`src/rtl/tt_scanner_if.sv`:
```
// Stimulus/response and result bundle between the truth-table scanner and the
// logic under test; the master side drives the request and observes results.
interface tt_scanner_if;
    logic        start;
    logic [15:0] expect_mask;
    logic        y;
    logic        a;
    logic        b;
    logic        c;
    logic        d;
    logic        busy;
    logic        done;
    logic [15:0] table_out;
    logic [4:0]  err_count;
    logic        pass;

    modport master (
        output start, expect_mask, y,
        input  a, b, c, d, busy, done, table_out, err_count, pass
    );

    modport slave (
        input  start, expect_mask, y,
        output a, b, c, d, busy, done, table_out, err_count, pass
    );
endinterface

```
`src/rtl/tt_scanner.sv`:
```
// Exhaustive truth-table scanner: walks all 16 input vectors of a 4-input
// combinational stage, captures y for each and compares it against a latched mask.
module tt_scanner #(
    parameter int SETTLE = 1  // cycles each vector is held before sampling, 1..15
) (
    input  logic         clk,
    input  logic         rst,
    tt_scanner_if.slave  bus
);

    typedef enum logic [1:0] {
        IDLE,
        DRIVE,
        SAMPLE,
        DONE
    } state_t;

    localparam logic [3:0] SETTLE_LAST = 4'(SETTLE - 1);

    state_t      state_q, state_n;
    logic [3:0]  idx_q, idx_n;
    logic [3:0]  cnt_q, cnt_n;
    logic [15:0] mask_q, mask_n;
    logic [15:0] table_q, table_n;
    logic [4:0]  err_q, err_n;
    logic        pass_q, pass_n;

    logic [3:0]  abcd_q, abcd_n;
    logic        busy_q, busy_n;
    logic        done_q, done_n;

    // NOTE: every signal gets its hold value first so no path through the case
    // leaves one unassigned, which would otherwise infer a latch.
    always_comb begin
        state_n = state_q;
        idx_n   = idx_q;
        cnt_n   = cnt_q;
        mask_n  = mask_q;
        table_n = table_q;
        err_n   = err_q;
        pass_n  = pass_q;

        unique case (state_q)
            IDLE: begin
                if (bus.start) begin
                    state_n = DRIVE;
                    idx_n   = 4'd0;
                    cnt_n   = 4'd0;
                    mask_n  = bus.expect_mask;
                    table_n = 16'h0000;
                    err_n   = 5'd0;
                    pass_n  = 1'b0;
                end
            end
            DRIVE: begin
                if (cnt_q == SETTLE_LAST) begin
                    state_n = SAMPLE;
                    cnt_n   = 4'd0;
                end else begin
                    cnt_n = cnt_q + 4'd1;
                end
            end
            SAMPLE: begin
                table_n[idx_q] = bus.y;
                if (bus.y != mask_q[idx_q]) begin
                    err_n = err_q + 5'd1;
                end
                if (idx_q == 4'd15) begin
                    state_n = DONE;
                end else begin
                    idx_n   = idx_q + 4'd1;
                    state_n = DRIVE;
                end
            end
            DONE: begin
                pass_n  = (err_q == 5'd0);
                state_n = IDLE;
            end
            default: state_n = IDLE;
        endcase

        // Outputs are decoded from the next state so they can be registered
        // without lagging the state they describe.
        busy_n = (state_n == DRIVE) || (state_n == SAMPLE);
        done_n = (state_n == DONE);
        abcd_n = busy_n ? idx_n : 4'd0;
    end

    // NOTE: sequential state uses non-blocking assignments so every register
    // samples its pre-edge value regardless of statement order.
    always_ff @(posedge clk) begin
        if (rst) begin
            state_q <= IDLE;
            idx_q   <= 4'd0;
            cnt_q   <= 4'd0;
            mask_q  <= 16'h0000;
            table_q <= 16'h0000;
            err_q   <= 5'd0;
            pass_q  <= 1'b0;
            abcd_q  <= 4'd0;
            busy_q  <= 1'b0;
            done_q  <= 1'b0;
        end else begin
            state_q <= state_n;
            idx_q   <= idx_n;
            cnt_q   <= cnt_n;
            mask_q  <= mask_n;
            table_q <= table_n;
            err_q   <= err_n;
            pass_q  <= pass_n;
            abcd_q  <= abcd_n;
            busy_q  <= busy_n;
            done_q  <= done_n;
        end
    end

    assign bus.a         = abcd_q[3];
    assign bus.b         = abcd_q[2];
    assign bus.c         = abcd_q[1];
    assign bus.d         = abcd_q[0];
    assign bus.busy      = busy_q;
    assign bus.done      = done_q;
    assign bus.table_out = table_q;
    assign bus.err_count = err_q;
    assign bus.pass      = pass_q;

endmodule
```
`src/flat_wrapper.sv`:
```
// flat-port wrapper written by rule: the top's interface ports become plain ports
module tt_scanner_flat 
#(
    parameter int SETTLE = 1                                                      
)
  (clk, rst, bus_start, bus_expect_mask, bus_y, bus_a, bus_b, bus_c, bus_d, bus_busy, bus_done, bus_table_out, bus_err_count, bus_pass);
  tt_scanner_if bus_i ();
  input  logic clk;
  input  logic rst;
  input wire logic [$bits(bus_i.start)-1:0] bus_start;
  input wire logic [$bits(bus_i.expect_mask)-1:0] bus_expect_mask;
  input wire logic [$bits(bus_i.y)-1:0] bus_y;
  output wire logic [$bits(bus_i.a)-1:0] bus_a;
  output wire logic [$bits(bus_i.b)-1:0] bus_b;
  output wire logic [$bits(bus_i.c)-1:0] bus_c;
  output wire logic [$bits(bus_i.d)-1:0] bus_d;
  output wire logic [$bits(bus_i.busy)-1:0] bus_busy;
  output wire logic [$bits(bus_i.done)-1:0] bus_done;
  output wire logic [$bits(bus_i.table_out)-1:0] bus_table_out;
  output wire logic [$bits(bus_i.err_count)-1:0] bus_err_count;
  output wire logic [$bits(bus_i.pass)-1:0] bus_pass;
  assign bus_i.start = bus_start;
  assign bus_i.expect_mask = bus_expect_mask;
  assign bus_i.y = bus_y;
  assign bus_a = bus_i.a;
  assign bus_b = bus_i.b;
  assign bus_c = bus_i.c;
  assign bus_d = bus_i.d;
  assign bus_busy = bus_i.busy;
  assign bus_done = bus_i.done;
  assign bus_table_out = bus_i.table_out;
  assign bus_err_count = bus_i.err_count;
  assign bus_pass = bus_i.pass;
  tt_scanner #(.SETTLE(SETTLE)) u_core (.clk(clk), .rst(rst), .bus(bus_i));
endmodule
```
`config.mk`:
```
export PLATFORM = asap7
export DESIGN_NAME = tt_scanner_flat
export DESIGN_NICKNAME = d
export VERILOG_FILES = /design/src/rtl/tt_scanner_if.sv /design/src/rtl/tt_scanner.sv /design/src/flat_wrapper.sv
export SDC_FILE = /design/constraint.sdc
export NUM_CORES = 1
export LEC_CHECK = 0
export BUFFER_PORTS_ARGS = -buffer_cell BUFx2_ASAP7_75t_R
export CORE_ASPECT_RATIO = 1.2
export CORE_MARGIN = 1
export CORE_UTILIZATION = 30
export CORNER = BC
export CTS_BUF_LIST = BUFx2_ASAP7_75t_R BUFx4_ASAP7_75t_R BUFx8_ASAP7_75t_R
export CTS_CLUSTER_SIZE = 40
export DETAILED_ROUTE_END_ITERATION = 10
export GPL_ROUTABILITY_DRIVEN = 0
export PLACE_DENSITY = 0.46
export SYNTH_ARGS = -nofsm -noshare
export SYNTH_HDL_FRONTEND = slang
export SYNTH_SLANG_ARGS = --single-unit
```
`constraint.sdc`:
```
# times in ps, capacitances in fF
create_clock -name clk -period 520 [get_ports clk]
set_clock_uncertainty 20 [all_clocks]
set_input_delay 156 -clock clk [delete_from_list [all_inputs] [get_ports clk]]
set_output_delay 156 -clock clk [all_outputs]
set_load 10 [all_outputs]
```
==> results.cfg, run 1 <==
[grt]
grt_max_degree = 40
grt_pass1_wl_um = 1360
grt.total_usage = 0.0601
first_global_vias = 2732
gr-total-overflow = 0

[route]
drtIter0Drc = 80
m4_length_um = 60
vias = 2872
postRouteAntennaNets = 0
avgRoutedWirePerCell_um = 1.96
m3WireLength_um = 443
drcViolationCount = 0
avgViaCountPerCell = 6.43
drt_first_pass_iters = 4
wl_m2_um = 345
wl_um = 877

[timing]
whs_ps = 26.2
min_period_over_period = 0.625
worst_pin_slew_ps = 140
setup_viol = 0
grt_setup_unrepaired = false
tns_ps = 0
slew_headroom = 0.563
final.min_clock_period_ps = 325
fmax_mhz = 3080
maxSlewViolCount = 0
hold_viol = 0

[finish]
n_fill_cell = 669
drive_above_1_share = 0.363
area_delta_synth_final_pct = 12.2
fin_nets = 374
antenna_cells = 0

[clock_tree]
cts_tree = built
root_buffer = BUFx4
postCtsSetupBuffers = 0
cts.clk_slew.worst_paths_ps = 23
cts_buffer_depth = 2
clk-insertion-delay-late_ps = 45
cts-resized-gates = 0
h-tree-depth = 2
cts-buffers-inserted = 5
cts_sinks = 54
hold_buffers = 0

[synthesis]
synth-seq-area-share = 0.396
synthCells = 324
synth_cell_types = 28
synth_seq_cells = 54
syn_nets = 344
synth.avg_cell_area_um2 = 0.123
syn_area_um2 = 39.8
ys.flop_type = DFFHQNx1
yosysWarnings = 1
synth-async-reset-ratio = 0

[floorplanning]
die-area_um2 = 183
dieWidth_um = 12.5
coreArea_um2 = 130
rows = 46
start_util = 0.306
pin_count = 48
die_y_um = 14.6

[worst_setup_path]
crit_required_ps = 344
critPathMaxFanout = 7
cp_data_arrival_time_ps = 149
startpoint_type = register
cp-end-kind = output port
path_class = register to output port

[power]
power_density_nw_per_um2 = 6540
p_leak_nw = 27.5
p_total_uw = 292
ir_drop_v = 0.00196

[hold_path]
hold_class = register to register

[placement]
portBuffers = 47
dp_hpwl_um = 630

[run]
drv_cap = 0

[outcome]
outcome = complete, no violations
## path summary, 6_finish.rpt
| kind | from | end | slack, ps | cells past startpoint |
|---|---|---|---|---|
| setup / recovery | u_core.bus.err_count[0] | bus_err_count[0] | 195 | 2 |
| hold / removal | u_core.bus.table_out[7] | u_core.bus.table_out[7] | 26 | 2 |
| setup reg to reg | u_core.idx_q[1] | u_core.bus.err_count[3] | 215 | 7 |
| hold reg to reg | u_core.bus.table_out[7] | u_core.bus.table_out[7] | 26 | 2 |
## cells by family after synthesis
family                 share of synthesized area
AO/OA/AOI/OAI                              0.230
AND/OR/NAND/NOR                            0.258
flip-flops                                 0.396
buffers and inverters                      0.112
XOR/XNOR                                 0.00403
## metal layers
layer	part of all wire	global-route usage	vias to the layer above
M1	-	-	1146
M2	0.39	0.128	1577
M3	0.51	0.123	120
M4	0.068	0.0206	29
M5	0.032	0.0207	0
M6	0	0	0
M7	0	0	-
## metrics by stage
step,utilization,std cells,setup WS (ps),instance area [um^2]
floorplan,-,324,212,39.8
global placement,0.336,439,171,43.8
detailed placement,0.336,439,168,43.8
CTS,0.343,447,193,44.6
global route,0.343,447,188,44.6
finish,0.343,447,195,44.6
## layout by cell type, fill, tap and decap left out
master    netlist  layout
DFFHQNx1       54      54
INVx1          52      52
BUFx2          20      47
NAND2x1        34      34
AND3x1         28      28
OA211x2        28      28
AND2x2         17      17
OA21x2         16      16
OR3x1          15      15
NOR2x1          9       9
OAI21x1         7       7
AO32x1          7       7
AOI211x1        6       6
BUFx4           0       5
AO21x1          4       4
AO21x2          4       4
OR2x2           3       3
AOI21x1         3       3
AND4x1          2       2
OA33x2          2       2
AND5x1          2       2
AND4x2          2       2
INVx3           0       2
NAND3x1         1       1
XOR2x2          1       1
OAI22x1         1       1
NOR3x1          1       1
BUFx8           0       1
BUFx3           2       1
## Yosys cell counts (3+ instances only)
master	count	area, um^2
DFFHQNx1	54	15.7
INVx1	52	2.27
BUFx2	20	1.46
AOI211x1	6	1.05
NAND2x1	34	2.97
OR2x2	3	0.262
NOR2x1	9	0.787
AO21x1	4	0.350
AND2x2	17	1.49
OAI21x1	7	0.816
OA21x2	16	1.63
OA211x2	28	3.27
AOI21x1	3	0.350
AO32x1	7	0.816
AO21x2	4	0.408
OR3x1	15	1.31
AND3x1	28	2.45
## flip-flops by register name, summed over array words and instances, names as in the netlist
name / count
u_core.bus.table_out: 16
u_core.bus.busy: 1
u_core.bus.err_count: 5
u_core.idx_q: 4
u_core.state_q: 2
u_core.cnt_q: 4
u_core.mask_q: 16
u_core.bus.pass: 1
u_core.abcd_q: 4
u_core.bus.done: 1
## area by class of cell
class	instances	area, um^2	share of cell area
Clock buffer	6	0.685	0.0154
Clock inverter	2	0.146	0.00327
Inverter	52	2.27	0.0510
Multi-Input combinational cell	193	19.6	0.438
Sequential cell	54	15.7	0.353
Tap cell	92	2.68	0.0602
Timing Repair Buffer	48	3.51	0.0788
## power breakdown
part	total, mW	switching (mW)	internal [mW]
Sequential	0.167	0.00440	0.162
Clock	0.0865	0.0524	0.0341
Combinational	0.0383	0.0216	0.0167
## worst max-delay path, stage by stage (launching register included)
cell and delay, ps:
DFFHQNx1 58, INVx1 16, BUFx2 29
Power figures use the tool's default switching activity.
==> inputs of run 2 (changes only) <==
--- a/config.mk
+++ b/config.mk
@@ -5,6 +5,7 @@
 export SDC_FILE = /design/constraint.sdc
 export NUM_CORES = 1
 export LEC_CHECK = 0
+export ABC_AREA = 1
 export BUFFER_PORTS_ARGS = -buffer_cell BUFx2_ASAP7_75t_R
 export CORE_ASPECT_RATIO = 1.2
 export CORE_MARGIN = 1
==> constraint.sdc (replaced) <==
# times in ps, capacitances in fF
create_clock -name clk -period 330 [get_ports clk]
set_clock_uncertainty 20 [all_clocks]
set_input_delay 99 -clock clk [delete_from_list [all_inputs] [get_ports clk]]
set_output_delay 99 -clock clk [all_outputs]
set_load 10 [all_outputs]
==> run 2 against run 1 <==
Against the previous run: global-route usage is 0.69 points lower; non-clock buffer count is 2 higher; highest routed layer unchanged; critical path type unchanged; final area is 3.8% higher; first-iteration DRC count is 53% lower; power is 52% higher; routed wire length is 9.9% lower; critical endpoint unchanged; worst setup slack worse by 120 ps.
==> results.cfg, run 2 <==
[route]
avgRoutedWirePerCell_um = 1.68
wl_um = 790
wl_m2_um = 340
drcViolationCount = 0
m4_length_um = 44
drtIter0Drc = 38
avgViaCountPerCell = 5.91
m3WireLength_um = 379
drt_first_pass_iters = 2
postRouteAntennaNets = 0
vias = 2777

[synthesis]
synth_most_common_cell = INVx1
yosysWarnings = 1
synth_seq_cells = 54
synthTopCellsByArea = DFFHQNx1 (39%), OA211x2 (9.4%), INVx1 (6.8%)
synthTopCellsByCount = INVx1 (63), DFFHQNx1 (54), OA211x2 (33)
synth_cell_types = 28
ys.flop_type = DFFHQNx1
synthCells = 336
synthDominantCellAreaShare = 0.386
syn_area_um2 = 40.8
yosys.area.top_type = DFFHQNx1
synth-async-reset-ratio = 0
synth-seq-area-share = 0.386
synth.avg_cell_area_um2 = 0.121
syn_nets = 356

[timing]
tns_ps = 0
maxSlewViolCount = 0
setup_viol = 0
layout_setup_ws_ps = 71.2
slew_headroom = 0.664
min_period_over_period = 0.784
final.min_clock_period_ps = 259
grt_setup_unrepaired = false
fmax_mhz = 3860
worst_pin_slew_ps = 108
hold_viol = 0
whs_ps = 27.3

[floorplanning]
coreArea_um2 = 134
start_util = 0.304
die_y_um = 14.8
dieWidth_um = 12.6
die-area_um2 = 187
rows = 47
pin_count = 48

[placement]
place_ws_ps = 78.2
portBuffers = 47
dp.cells = 463
dpl_cell_area_um2 = 45.7
dp_hpwl_um = 583

[worst_setup_path]
cp_num_buf_inv = 2
crit_family = flip-flops
cp-startpoint = u_core.bus.err_count[0]
worstSetupEndpoint = bus_err_count[0]
r2r-start = u_core.idx_q[0]
cp-end-kind = output port
reg2reg_depth = 9
max_stage_delay_ps = 49
r2r-end = u_core.bus.err_count[0]
critPathMaxFanout = 4
r2r_slack_ps = 78
cp_slowest_cell = DFFHQNx1
startpoint_type = register
crit_required_ps = 211
cp_num_cells = 2
cp_cell_sequence = INVx1 > BUFx2
cp_data_arrival_time_ps = 140
path_class = register to output port

[grt]
grt.total_usage = 0.0531
grt_max_degree = 49
grt_pass1_wl_um = 1270
first_global_vias = 2655
gr-total-overflow = 0

[hold_path]
hold_class = register to register

[power]
internal_power_uw = 321
clkPwrFrac = 0.262
power_density_nw_per_um2 = 9600
comb_power_share = 0.143
p_sw_frac = 0.279
p_seq_frac = 0.595
p_leak_nw = 28.6
ir_drop_v = 0.00238
p_switching_uw = 124

[run]
drv_cap = 0

[outcome]
outcome = complete, no violations

[finish]
layout_common_cells = INVx1 (63), DFFHQNx1 (54), BUFx2 (47)
area_delta_synth_final_pct = 13.4
fin_area_um2 = 46.3
layout_commonest_cell = INVx1
drive_above_1_share = 0.330
fin_nets = 396
instances_no_fill = 470
antenna_cells = 0

[clock_tree]
root_buffer = BUFx4
cts_buffer_depth = 2
clk-insertion-delay-late_ps = 45
cts-buffers-inserted = 5
cts_sinks = 54
cts_tree = built
hold_buffers = 0
cts-resized-gates = 0
postCtsSetupBuffers = 0
h-tree-depth = 2
cts.clk_slew.worst_paths_ps = 22
run 2: cell count changes after synthesis, moves of 8 or more:
cell	delta
INVx1	+11
OA21x2	-8
BUFx2	-10
AOI21x1	+9
AO21x1	+17
OR3x1	-14
NOR2x1	+20
NAND2x1	-10
OAI21x1	+9
run 2: worst min-delay path by stage:
stage,start,endpoint,slack (ps),depth (start not counted)
after floorplan,u_core.bus.pass,u_core.bus.pass,25,2
after global placement,u_core.bus.pass,u_core.bus.pass,28,2
after detailed placement,u_core.bus.pass,u_core.bus.pass,28,2
after CTS,u_core.bus.pass,u_core.bus.pass,28,2
after global routing,u_core.bus.pass,u_core.bus.pass,31,2
final,u_core.bus.pass,u_core.bus.pass,27,2
run 2: final cells by class:
cell class	instances	area (um^2)
Clock buffer	5	0.510
Inverter	67	3.05
Fill cell	673	88.0
Tap cell	94	2.74
Sequential cell	54	15.7
Timing Repair Buffer	50	3.75
Multi-Input combinational cell	198	20.4
Clock inverter	2	0.117
run 2: tightest hold or removal path: stages (launching register included):
cell and delay, ps:
DFFHQNx1 40, OR3x1 14, AOI21x1 7
run 2: cell families after synthesis:
group	Yosys count	share of synthesized area
DFF	54	0.386
and+or+nand+nor	104	0.247
AOI/OAI and AO/OA	93	0.248
xor gates and xnor gates	1	0.00393
buffers and inverters	84	0.115
run 2: power groups by stage:
stage	logic (mW)	clock network [mW]	registers, mW
2_1_floorplan	0.0575	0	0.272
3_3_place_gp	0.0638	0	0.275
3_5_place_dp	0.0639	0	0.275
4_1_cts	0.0642	0.121	0.265
5_1_grt	0.0670	0.126	0.265
6_report	0.0637	0.116	0.264
run 2: metal layers:
metal,global-route usage,part of all wire,up-vias
M7,0,0,-
M2,0.117,0.43,1481
M3,0.107,0.48,100
M5,0.0174,0.032,0
M4,0.0177,0.056,27
M1,-,-,1169
M6,0,0,0
run 2: stage by stage:
stage	utilization	total power, mW
5_1_grt	0.345	0.458
4_1_cts	0.345	0.450
6_report	0.345	0.444
3_3_place_gp	0.340	0.338
3_5_place_dp	0.340	0.338
2_1_floorplan	-	0.329
==> inputs of run 3 (changes only) <==
==> constraint.sdc (replaced) <==
# times in ps, capacitances in fF
create_clock -name clk -period 250 [get_ports clk]
set_clock_uncertainty 20 [all_clocks]
set_input_delay 75 -clock clk [delete_from_list [all_inputs] [get_ports clk]]
set_output_delay 75 -clock clk [all_outputs]
set_load 10 [all_outputs]
==> run 3 against run 2 <==
Against the previous run: clock-buffer cell count did not move; via count increased by 1.4%; first-iteration DRC count up 61%; register-to-register slack worse by 58 ps; die area unchanged; clock power grew 41%; critical path depth unchanged; worst setup slack worse by 58 ps; non-clock buffer count rose by 7; power up 35%; routed wire length up 1.6%; final area grew 1.7%.
==> results.cfg, run 3 (synthesized netlist as in run 2, its figures left out) <==
[timing]
worst_pin_slew_ps = 56.5
min_period_over_period = 0.949
grt_setup_unrepaired = false
whs_ps = 27.4
layout_setup_ws_ps = 12.8
fmax_mhz = 4220
tns_ps = 0
slew_headroom = 0.823
setup_viol = 0
final.min_clock_period_ps = 237
hold_viol = 0
maxSlewViolCount = 0

[floorplanning]
coreArea_um2 = 134
die-area_um2 = 187
rows = 47
pin_count = 48
die_y_um = 14.8
dieWidth_um = 12.6
start_util = 0.304

[clock_tree]
postCtsSetupBuffers = 0
hold_buffers = 0
clk-insertion-delay-late_ps = 45
cts-resized-gates = 0
cts_buffer_depth = 2
cts-buffers-inserted = 5
cts.clk_slew.worst_paths_ps = 23
h-tree-depth = 2
cts_sinks = 54
root_buffer = BUFx4
cts_tree = built

[worst_setup_path]
cp-end-kind = output port
crit_family = flip-flops
max_stage_delay_ps = 50
cp-startpoint = u_core.bus.err_count[0]
critPathMaxFanout = 4
crit_required_ps = 155
path_class = register to output port
r2r-start = u_core.idx_q[0]
cp_slowest_cell = DFFHQNx1
cp_num_buf_inv = 2
cp_data_arrival_time_ps = 142
cp_cell_sequence = INVx1 > BUFx2
startpoint_type = register

[grt]
grt_max_degree = 23
first_global_vias = 2737
grt.total_usage = 0.0545
gr-total-overflow = 0
grt_pass1_wl_um = 1310

[finish]
multiInputGateArea_um2 = 20.4
antenna_cells = 0
n_fill_cell = 686
fin_nets = 403
instances_no_fill = 478
seq_area_um2 = 15.7
layout_common_cells = INVx1 (63), DFFHQNx1 (54), BUFx2 (47)
drive_above_1_share = 0.344
post-route-util = 0.351
fin_area_um2 = 47.1
area_delta_synth_final_pct = 15.4
layout_commonest_cell = INVx1

[power]
ir_drop_v = 0.00414
p_total_uw = 600
p_leak_nw = 29.5
power_density_nw_per_um2 = 12700

[hold_path]
worstHoldStart = bus_expect_mask[12]
hold_class = input pin to register

[placement]
dp.cells = 470
dp_hpwl_um = 613
portBuffers = 47
place_ws_ps = 21.6
dpl_cell_area_um2 = 46.4

[route]
wl_um = 803
top_layer = M5
avgViaCountPerCell = 5.89
drcViolationCount = 0
drt_first_pass_iters = 3
wl_m2_um = 347
vias = 2817
drtIter0Drc = 61
m4_length_um = 38
postRouteAntennaNets = 0
m3WireLength_um = 393
avgRoutedWirePerCell_um = 1.68

[run]
drv_cap = 0

[outcome]
outcome = complete, no violations
## run 3: cell count changes in the layout (fill, tap and decap cells not counted), sizes merged
cell  before  now
INV       69   70
BUF       55   62
## run 3: worst paths after layout
check                                          endpoint  cells after the start  slack [ps]
worst min register to register          u_core.bus.pass                      2          28
worst min-delay path                  u_core.mask_q[12]                      2          27
worst max register to register  u_core.bus.err_count[2]                      9          20
worst max-delay path                   bus_err_count[0]                      2          13
## run 3: area by class of cell
cell class	count	share of cell area
inverter	67	0.0647
clock inverter	3	0.00402
sequential	54	0.334
tap	94	0.0582
clock buffer	5	0.0108
timing repair buffer	57	0.0950
multi-input combinational	198	0.433
## run 3: metal layers
layer,up-vias,GRT usage
M4,28,0.0179
M1,1184,-
M7,-,0
M6,0,0
M2,1520,0.119
M5,0,0.0163
M3,85,0.111
## run 3: where the power goes
| group | leakage, nW | internal (mW) | switching, mW | total, mW |
|---|---|---|---|---|
| Clock | 0.495 | 0.0535 | 0.109 | 0.163 |
| Sequential | 8.83 | 0.337 | 0.0114 | 0.348 |
| Combinational | 20.2 | 0.0375 | 0.0508 | 0.0883 |
